`config.mk`:
```
export PLATFORM = ihp-sg13g2
export DESIGN_NAME = demux_8_128
export DESIGN_NICKNAME = d
export VERILOG_FILES = /design/src/rtl/demux_8_128.sv
export SDC_FILE = /design/constraint.sdc
export NUM_CORES = 1
export LEC_CHECK = 0
export BUFFER_PORTS_ARGS = -buffer_cell sg13g2_buf_4
export CORE_ASPECT_RATIO = 1.1
export CORE_MARGIN = 18
export CORE_UTILIZATION = 56
export CTS_CLUSTER_DIAMETER = 80
export DETAILED_ROUTE_END_ITERATION = 8
export GPL_TIMING_DRIVEN = 0
export PLACE_DENSITY = 0.87
export SLEW_MARGIN = 10
export SYNTH_ARGS = -nofsm -noshare
export SYNTH_HDL_FRONTEND = slang
export SYNTH_SLANG_ARGS = --single-unit
```
`constraint.sdc`:
```
create_clock -name clk -period 8.5 [get_ports clk]
set_clock_uncertainty 0.2 [all_clocks]
set_input_delay 0.85 -clock clk [delete_from_list [all_inputs] [get_ports clk]]
set_output_delay 0.85 -clock clk [all_outputs]
set_load 0.05 [all_outputs]
```
`src/rtl/demux_8_128.sv`:
```
// Byte demultiplexer: routes data_in to one of 16 registered hold slots with per-channel valid/ack.
// Optional macro DEMUX_AUTO_SEL_EN replaces demux_sel with an internal round-robin sequence counter.
module demux_8_128 (
    input  logic        clk,
    input  logic        reset,
    input  logic        in_valid,
    output logic        in_ready,
    input  logic [3:0]  demux_sel,
    input  logic [7:0]  data_in,
    output logic [7:0]  data_0,
    output logic [7:0]  data_1,
    output logic [7:0]  data_2,
    output logic [7:0]  data_3,
    output logic [7:0]  data_4,
    output logic [7:0]  data_5,
    output logic [7:0]  data_6,
    output logic [7:0]  data_7,
    output logic [7:0]  data_8,
    output logic [7:0]  data_9,
    output logic [7:0]  data_10,
    output logic [7:0]  data_11,
    output logic [7:0]  data_12,
    output logic [7:0]  data_13,
    output logic [7:0]  data_14,
    output logic [7:0]  data_15,
    output logic [15:0] out_valid,
    input  logic [15:0] out_ack,
    output logic [3:0]  cur_sel
);

    localparam int DATA_W = 8;
    localparam int NCH    = 16;

    logic [DATA_W-1:0] data_q [NCH];
    logic [DATA_W-1:0] data_d [NCH];
    logic [NCH-1:0]    valid_q;
    logic [NCH-1:0]    valid_d;
    logic [3:0]        tgt;
    logic              wr;

`ifdef DEMUX_AUTO_SEL_EN
    logic [3:0] seq_q;
    logic [3:0] seq_d;
    logic       unused_sel;

    assign unused_sel = ^demux_sel;
    assign tgt        = seq_q;

    // Counter only advances on an accepted write, so a stalled slot blocks the rotation.
    always_comb begin
        seq_d = seq_q;
        if (wr) begin
            seq_d = seq_q + 4'd1;
        end
    end

    always_ff @(posedge clk or posedge reset) begin
        if (reset) begin
            seq_q <= 4'h0;
        end else begin
            seq_q <= seq_d;
        end
    end
`else
    assign tgt = demux_sel;
`endif

    // A held byte being acked this cycle frees its slot for an immediate rewrite.
    assign in_ready = ~reset & (~valid_q[tgt] | out_ack[tgt]);
    assign wr       = in_valid & in_ready;
    assign cur_sel  = reset ? 4'h0 : tgt;

    always_comb begin
        valid_d = valid_q & ~out_ack;
        for (int n = 0; n < NCH; n++) begin
            data_d[n] = data_q[n];
        end
        if (wr) begin
            data_d[tgt]  = data_in;
            valid_d[tgt] = 1'b1;
        end
    end

    always_ff @(posedge clk or posedge reset) begin
        if (reset) begin
            valid_q <= '0;
            for (int n = 0; n < NCH; n++) begin
                data_q[n] <= '0;
            end
        end else begin
            valid_q <= valid_d;
            for (int n = 0; n < NCH; n++) begin
                data_q[n] <= data_d[n];
            end
        end
    end

    assign out_valid = valid_q;
    assign data_0    = data_q[0];
    assign data_1    = data_q[1];
    assign data_2    = data_q[2];
    assign data_3    = data_q[3];
    assign data_4    = data_q[4];
    assign data_5    = data_q[5];
    assign data_6    = data_q[6];
    assign data_7    = data_q[7];
    assign data_8    = data_q[8];
    assign data_9    = data_q[9];
    assign data_10   = data_q[10];
    assign data_11   = data_q[11];
    assign data_12   = data_q[12];
    assign data_13   = data_q[13];
    assign data_14   = data_q[14];
    assign data_15   = data_q[15];

endmodule

```
==> results of run 1 <==
## state kept, by name, indices dropped and copies added, names as in the netlist
| signal | cells |
|---|---|
| data_10 | 8 |
| data_13 | 8 |
| data_9 | 8 |
| data_14 | 8 |
| data_7 | 8 |
| data_2 | 8 |
| data_12 | 8 |
| data_5 | 8 |
| data_6 | 8 |
| data_8 | 8 |
| out_valid | 16 |
| data_3 | 8 |
| data_4 | 8 |
| data_0 | 8 |
| data_11 | 8 |
| data_15 | 8 |
| data_1 | 8 |
## logic make-up (layout without fill, tap and decap cells)
logic type	count (synthesis)	after routing	synth area share (%)
AND/OR/NAND/NOR	77	77	6.36
flip-flops	144	144	66.8
multiplexers	132	132	22.7
buffers and inverters	40	321	3.21
AO/OA/AOI/OAI	10	10	0.979
## cells in the final DEF (no fill, tap or decap)
master and count:
inv_1 21, or3_1 1, mux2_1 132, nor2_1 4, nand3_1 1, buf_2 7
a21oi_1 3, nand2b_1 14, a221oi_1 2, nand2_1 26, buf_8 34, buf_4 174
nor2b_1 14, buf_1 69, and2_1 9, nor3_2 1, dfrbpq_1 144, a22oi_1 1
and4_1 1, nor3_1 1, buf_16 16, or2_1 2, nand3b_1 3, o21ai_1 4
## power by group
group	switching [mW]	internal, mW
sequential	0.0495	1.07
combinational	0.274	0.175
clock	0.246	0.563
total	0.570	1.81
## path summary, 6_finish.rpt
| kind | start | to | slack, ns | depth (start not counted) |
|---|---|---|---|---|
| setup reg to reg | out_valid[3]$_DFF_PP0_ | data_2[2]$_DFFE_PP0P_ | 6.77 | 7 |
| min in group asynchronous | reset | data_7[2]$_DFFE_PP0P_ | 0.80 | 4 |
| hold / removal | data_10[5]$_DFFE_PP0P_ | data_10[5]$_DFFE_PP0P_ | 0.12 | 1 |
| max in group asynchronous | reset | data_0[0]$_DFFE_PP0P_ | 6.65 | 6 |
| hold reg to reg | data_10[5]$_DFFE_PP0P_ | data_10[5]$_DFFE_PP0P_ | 0.12 | 1 |
| setup / recovery | demux_sel[1] | in_ready | 5.37 | 8 |
## final cells by class
type | count | area (um^2) | area share [%]
Clock inverter | 16 | 87.1 | 0.582
Clock buffer | 49 | 1500 | 10.1
Buffer | 35 | 312 | 2.09
Inverter | 5 | 27.2 | 0.182
Multi-Input combinational cell | 219 | 3170 | 21.2
Sequential cell | 144 | 7050 | 47.2
Timing Repair Buffer | 216 | 2800 | 18.7
## metrics by stage
stage | area [um^2] | utilization [%]
after floorplan | 10600 | -
after global placement | 13000 | 71.4
after global routing | 15000 | 81.9
after detailed placement | 13400 | 73.2
final | 15000 | 81.9
after CTS | 15000 | 81.9
## routing by layer
layer | GRT usage (%) | up-vias | wire length [um] | part of all wire [%]
Metal5 | 0 | - | 0 | 0
Metal4 | 0.374 | 0 | 988 | 3.7
Metal3 | 17.5 | 109 | 11200 | 42
Metal2 | 31.2 | 2107 | 14300 | 54
Metal1 | - | 2046 | - | -
==> flow_summary.toml, run 1 <==
[cts]
clock_path_buffers = 3
cts_resized = 0
cts_setup_buffers = 0
holdBufCountCts = 0
cts_root_buffer = "buf_8"
numCtsBuffers = 49
cts_tree = "built"
path_clk_slew_ns = 0.02
htreeDepth = 5
clkLatencyLatePin_ns = 0.37
clkSinkCount = 144

[timing]
rsz0062_at_grt = "false"
setup_tns_ns = 0
worstMarginPinSlew_ns = 0.305
layout_setup_ws_ns = 5.37
post-route-period-util_pct = 36.8
drv_slew = 0
slew_headroom_pct = 87.9
hold_viol = 0
hold_slack_ns = 0.116
period_minus_slack_ns = 3.13
fmax_mhz = 319
finalSetupViolations = 0
drv_fanout = 1

[synthesis]
syn-cell-area_um2 = 10600
yosysUniqueCellTypes = 23
yosys.area.top_type = "dfrbpq_1"
synth-seq-cells = 144
yosysMostFrequentCell = "dfrbpq_1"
syn_area_per_cell_um2 = 26.2
synthesis.nets = 434
synthFlopType = "dfrbpq_1"
synth_common_cells = "dfrbpq_1, mux2_1, nand2_1"
ys_seq_area_share_pct = 66.8
synthCells = 403
yosys_warnings = 1
synth.area.top_cells = "dfrbpq_1, mux2_1, nand2_1"
synth_top_area_share_pct = 66.8

[worst_setup_path]
path_class = "in -> out"
crit_chain = "buf_4 -> buf_8 -> buf_1 -> mux2_1 -> a221oi_1 -> a21oi_1 -> a21oi_1 -> buf_4"
crit_arrival_ns = 2.08
required_ns = 7.45
slowest_delay_ns = 0.29
cp_max_fo = 8
slowest_stage = "a221oi_1"
cp-start-kind = "primary input"
critPathTopFamily = "compound AO/OA/AOI/OAI gates"
crit_buf_inv = 4
endpoint_kind = "output pin"

[placed_design]
dp_hpwl_um = 19600
placed_cells = 619
port_buffers = 170
place_congestion = 0.564
post-place-ws_ns = 5.40

[final_layout]
insertedDiodeCount = 0
fin_cells = 684
drive_above_1_share_pct = 33.9
fillers = 557
syn2layout_area_growth_pct = 41.6
nNetsFinal = 701

[pwr]
p_per_area_nw_per_um2 = 159
p_leak_nw = 379
peakVddDrop_v = 0.00300
p_total_mw = 2.38

[floorplanning]
taps = 0
die_x_um = 167
rows = 37
ios = 180
die_area_um2 = 30100
initial_core_util_pct = 57.8
core_um2 = 18300
dieHeight_um = 180

[drt]
routedWlPerCell_um = 38.6
drt_first_iter_violations = 289
post-route-drc-count = 0
vias_per_cell = 6.23
finalWirelength_um = 26400
drtAntennaViolNets = 0
drt-pass1-iter-count = 4
vias = 4262

[run_status]
violations = "max-fanout violations"
status = "complete, but fails checks"

[grt]
grt_first_pass_wirelength_um = 38900
grt_usage_pct = 11.9
antenna_found_initial = 0
first_global_vias = 4489
grt_max_degree = 17
overflow = 0

[worst_hold_path]
hold_class = "reg -> reg"

[job]
drv_cap = 0
No activity file was read; power rests on OpenSTA's default activity.
==> run 2: changes to the inputs <==
--- a/config.mk
+++ b/config.mk
@@ -8,11 +8,11 @@
 export BUFFER_PORTS_ARGS = -buffer_cell sg13g2_buf_4
 export CORE_ASPECT_RATIO = 1.1
 export CORE_MARGIN = 18
-export CORE_UTILIZATION = 56
+export CORE_UTILIZATION = 52
 export CTS_CLUSTER_DIAMETER = 80
 export DETAILED_ROUTE_END_ITERATION = 8
 export GPL_TIMING_DRIVEN = 0
-export PLACE_DENSITY = 0.87
+export PLACE_DENSITY = 0.82
 export SLEW_MARGIN = 10
 export SYNTH_ARGS = -nofsm -noshare
 export SYNTH_HDL_FRONTEND = slang
==> constraint.sdc (replaced) <==
create_clock -name clk -period 3.1 [get_ports clk]
set_clock_uncertainty 0.2 [all_clocks]
set_input_delay 0.31 -clock clk [delete_from_list [all_inputs] [get_ports clk]]
set_output_delay 0.31 -clock clk [all_outputs]
set_load 0.05 [all_outputs]
==> flow_summary.toml, run 2 (synthesis gave the netlist of run 1 again) <==
[run_status]
status = "complete, but fails checks"
violations = "max-fanout violations"

[drt]
vias = 4195
finalWirelength_um = 26000
drt_first_iter_violations = 350
dr_wl_metal3_um = 11100
drtAntennaViolNets = 0
metal4_length_um = 810
vias_per_cell = 5.98
post-route-drc-count = 0
routedWlPerCell_um = 37.1
wl_metal2_um = 14000
drt-pass1-iter-count = 4

[pwr]
p_switching_mw = 1.56
pwr-share-clk_pct = 34.0
p_total_mw = 6.53
p_per_area_nw_per_um2 = 429
swShare_pct = 23.8
peakVddDrop_v = 0.00931
p_int_mw = 4.97
pwr-share-seq_pct = 47.0
p_leak_nw = 467
comb_power_share_pct = 19.0

[worst_setup_path]
critPathLaunch = "out_ack[1]"
required_ns = 2.59
r2r-start = "out_valid[3]$_DFF_PP0_"
crit_chain = "dlygate4sd3_1 -> buf_4 -> nor2b_1 -> mux2_1 -> a221oi_1 -> a21oi_1 -> a21oi_1 -> buf_4"
endpoint_kind = "output pin"
critPathTopFamily = "buffers and inverters"
crit_arrival_ns = 1.64
cp_max_fo = 5
path_class = "in -> out"
crit_buf_inv = 3
slowest_stage = "dlygate4sd3_1"
slowest_delay_ns = 0.37
cp-start-kind = "primary input"

[cts]
cts_setup_buffers = 0
numCtsBuffers = 49
clkLatencyLatePin_ns = 0.37
clkSinkCount = 144
clock_path_buffers = 3
cts_tree = "built"
path_clk_slew_ns = 0.02
htreeDepth = 5
cts_root_buffer = "buf_8"

[floorplanning]
die_x_um = 172
rows = 39
die_area_um2 = 31900
core_um2 = 20000
initial_core_util_pct = 52.9
ios = 180
dieHeight_um = 185
taps = 0

[final_layout]
fillers = 707
insertedDiodeCount = 0
largest_reg_flops = 16
nNetsFinal = 718
drive_above_1_share_pct = 33.2
syn2layout_area_growth_pct = 44.1
final_cell_mix = "buf_4, dfrbpq_1, mux2_1, buf_1, buf_8"
layout_commonest_cell = "buf_4"

[timing]
drv_fanout = 1
setup_tns_ns = 0
period_minus_slack_ns = 2.15
fmax_mhz = 465
finalSetupViolations = 0
layout_setup_ws_ns = 0.948
hold_viol = 0
post-route-period-util_pct = 69.4
worstMarginPinSlew_ns = 0.323
drv_slew = 0
rsz0062_at_grt = "false"
slew_headroom_pct = 87.1

[grt]
first_global_vias = 4529
grt_usage_pct = 11.1
overflow = 0
antenna_found_initial = 0
grt_max_degree = 17
grt_first_pass_wirelength_um = 37900

[worst_hold_path]
hold_class = "in -> reg"
hp-start = "data_in[2]"

[placed_design]
place_congestion = 0.558
post-place-ws_ns = 0.863
dp_hpwl_um = 19400
port_buffers = 170

[job]
drv_cap = 0
run 2: cell count changes in the layout (fill, tap and decap cells not counted), sizes merged:
| cell | change |
|---|---|
| buf | +1 |
| dlygate4sd3 | +16 |
run 2: path summary, 6_finish.rpt:
check | to | slack [ns] | depth (start not counted)
worst max-delay path | in_ready | 0.95 | 8
worst min-delay path | data_6[2]$_DFFE_PP0P_ | 0.03 | 2
worst max register to register | data_2[0]$_DFFE_PP0P_ | 1.36 | 7
worst min register to register | out_valid[4]$_DFF_PP0_ | 0.10 | 2
max in group asynchronous | data_9[0]$_DFFE_PP0P_ | 2.09 | 5
min in group asynchronous | data_3[6]$_DFFE_PP0P_ | 0.25 | 4
run 2: layout make-up:
| cell class | count | area (um^2) | share of cell area [%] |
|---|---|---|---|
| buffer | 35 | 312 | 2.05 |
| clock buffer | 49 | 1500 | 9.88 |
| clock inverter | 16 | 87.1 | 0.572 |
| inverter | 5 | 29.0 | 0.191 |
| multi-input combinational | 219 | 3170 | 20.8 |
| sequential | 144 | 7050 | 46.3 |
| timing repair buffer | 233 | 3070 | 20.2 |
run 2: metal layers:
| layer | share of wire (%) | GRT usage (%) |
|---|---|---|
| Metal3 | 43 | 16.9 |
| Metal4 | 3.1 | 0.228 |
| Metal2 | 54 | 28.6 |
| Metal5 | 0.11 | 0 |
run 2: repair_timing:
item                       4_1_cts  5_1_grt
hold endpoints to repair        16        0
setup endpoints to repair        0        0
gates resized for setup          0        0
hold buffers                    16        0
run 2: stage by stage:
| stage | util (%) | cells | hold WS (ns) | area [um^2] |
|---|---|---|---|---|
| 2_1_floorplan | - | 403 | 0.184 | 10600 |
| 3_3_place_gp | 65.3 | 573 | 0.0918 | 13000 |
| 3_5_place_dp | 67.0 | 620 | 0.0983 | 13400 |
| 4_1_cts | 76.3 | 701 | 0.00706 | 15200 |
| 5_1_grt | 76.3 | 701 | 0.0100 | 15200 |
| 6_report | 76.3 | 701 | 0.0252 | 15200 |
run 2: power groups by stage:
stage | Sequential (mW) | Combinational [mW] | Clock, mW
3_5_place_dp | 3.08 | 1.23 | 0
3_3_place_gp | 3.08 | 1.20 | 0
5_1_grt | 3.09 | 1.29 | 2.32
2_1_floorplan | 3.57 | 0.216 | 0
4_1_cts | 3.07 | 1.25 | 2.23
6_report | 3.07 | 1.24 | 2.22
==> run 3: changes to the inputs <==
==> constraint.sdc (replaced) <==
create_clock -name clk -period 2 [get_ports clk]
set_clock_uncertainty 0.2 [all_clocks]
set_input_delay 0.2 -clock clk [delete_from_list [all_inputs] [get_ports clk]]
set_output_delay 0.2 -clock clk [all_outputs]
set_load 0.05 [all_outputs]
==> flow_summary.toml, run 3 (synthesis gave the netlist of run 1 again) <==
[run_status]
status = "complete, but fails checks"
violations = "max-fanout violations"

[drt]
vias_per_cell = 5.98
wl_metal2_um = 13800
drt_first_iter_violations = 218
finalWirelength_um = 26000
dr_wl_metal3_um = 11400
post-route-drc-count = 0
routedWlPerCell_um = 36.5
drt-pass1-iter-count = 4
vias = 4256
drtAntennaViolNets = 0
metal4_length_um = 772

[worst_setup_path]
endpoint_kind = "output pin"
required_ns = 1.60
r2r-start = "out_valid[1]$_DFF_PP0_"
crit_arrival_ns = 1.54
path_depth = 8
crit_chain = "dlygate4sd3_1 -> buf_4 -> nor2b_1 -> mux2_1 -> a221oi_1 -> a21oi_1 -> a21oi_1 -> buf_4"
slowest_stage = "dlygate4sd3_1"
path_class = "in -> out"
slowest_delay_ns = 0.36
ff2ff_setup_slack_ns = 0.25
cp-start-kind = "primary input"
critPathTopFamily = "buffers and inverters"
crit_buf_inv = 3
cp_max_fo = 5
ff2ff_path_depth = 7
worstReg2RegEnd = "data_2[1]$_DFFE_PP0P_"

[pwr]
peakVddDrop_v = 0.00715
p_switching_mw = 2.40
comb_power_share_pct = 19.1
pwr-share-clk_pct = 33.9
swShare_pct = 23.7
p_leak_nw = 458
p_int_mw = 7.71
p_per_area_nw_per_um2 = 657
pwr-share-seq_pct = 47.0
p_total_mw = 10.1

[cts]
cts_root_buffer = "buf_8"
clkSinkCount = 144
clock_path_buffers = 3
numCtsBuffers = 49
cts_resized = 0
clkLatencyLatePin_ns = 0.37
path_clk_slew_ns = 0.03
htreeDepth = 5
cts_tree = "built"

[final_layout]
largest_reg_flops = 16
layout_commonest_cell = "buf_4"
syn2layout_area_growth_pct = 45.8
finish.utilization_pct = 77.2
nNetsFinal = 729
fillers = 704
insertedDiodeCount = 0
drive_above_1_share_pct = 32.7
final_cell_mix = "buf_4, dfrbpq_1, mux2_1, buf_1, buf_8"

[timing]
post-route-period-util_pct = 96.9
drv_fanout = 1
finalSetupViolations = 0
hold_viol = 0
worstMarginPinSlew_ns = 0.317
period_minus_slack_ns = 1.94
fmax_mhz = 516
slew_headroom_pct = 87.4
layout_setup_ws_ns = 0.0615
drv_slew = 0
rsz0062_at_grt = "false"

[grt]
overflow = 0
grt_usage_pct = 11.2
grt_first_pass_wirelength_um = 38100
antenna_found_initial = 0
grt_max_degree = 17
first_global_vias = 4603

[worst_hold_path]
min_to = "out_valid[14]$_DFF_PP0_"
min_path_cells = 5
hold_class = "in -> reg"
hp-start = "demux_sel[2]"

[placed_design]
post-place-ws_ns = -0.107
place_congestion = 0.534
port_buffers = 170
dp_hpwl_um = 19300

[floorplanning]
die_x_um = 172
core_um2 = 20000
ios = 180
die_area_um2 = 31900
dieHeight_um = 185
taps = 0
rows = 39
initial_core_util_pct = 52.9

[job]
drv_cap = 0
[run 3: changes by cell type in the layout (fill, tap and decap cells not counted), sizes merged]
cell	previous run	this run
dlygate4sd3	16	26
buf	301	302
[run 3: worst register-to-register path, delay by kind of cell (launching register included)]
kind	cells	stage delay, ns
buffers and inverters	2	0.34
muxes	2	0.35
AOI/OAI and AO/OA	1	0.30
and+or+nand+nor	2	0.26
DFF	1	0.18
[run 3: layout make-up]
class / instances / area (um^2) / share of cell area, %
inverters: 5 / 32.7 / 0.212
plain buffers: 35 / 312 / 2.03
clock buffers: 49 / 1500 / 9.77
flip-flops and latches: 144 / 7050 / 45.8
clock inverters: 16 / 87.1 / 0.566
multi-input cells: 219 / 3170 / 20.6
repair buffers: 244 / 3240 / 21.0
[run 3: power groups by stage]
stage | clock network [mW] | logic [mW] | registers [mW]
after global placement | 0 | 1.87 | 4.76
final | 3.43 | 1.93 | 4.75
after floorplan | 0 | 0.335 | 5.52
after global routing | 3.59 | 2.01 | 4.79
after CTS | 3.44 | 1.94 | 4.75
after detailed placement | 0 | 1.90 | 4.77
[run 3: repair_timing]
item                                   4_1_cts  5_1_grt
endpoints found under the hold margin       65        0
hold buffers                                26        0
setup buffers                                0        0
[run 3: layer usage]
| layer | part of all wire (%) | GRT usage, % |
|---|---|---|
| Metal2 | 53 | 28.8 |
| Metal3 | 44 | 17.1 |
| Metal4 | 3.0 | 0.0142 |
| Metal5 | 0 | 0 |
[run 3: worst max-delay path by stage]
| stage | slack, ns | start | to |
|---|---|---|---|
| global placement | -0.43 | reset | data_4[3]$_DFFE_PP0P_ |
| detailed placement | -0.11 | demux_sel[1] | data_2[5]$_DFFE_PP0P_ |
| finish | 0.06 | out_ack[1] | in_ready |
| floorplan | 0.04 | reset | data_4[0]$_DFFE_PP0P_ |
| CTS | 0.09 | out_ack[1] | in_ready |
| global route | 0.004 | out_ack[3] | in_ready |
[run 3: metrics by stage]
stage / instances / cell area, um^2 / hold WS [ns] / TNS [ns]
final: 712 / 15400 / 0.0791 / 0
after global routing: 712 / 15400 / 0.0638 / 0
after CTS: 712 / 15400 / 0.0299 / 0
after detailed placement: 621 / 13400 / 0.110 / -0.993
after global placement: 573 / 13000 / 0.0954 / -42.89
after floorplan: 403 / 10600 / 0.0738 / 0
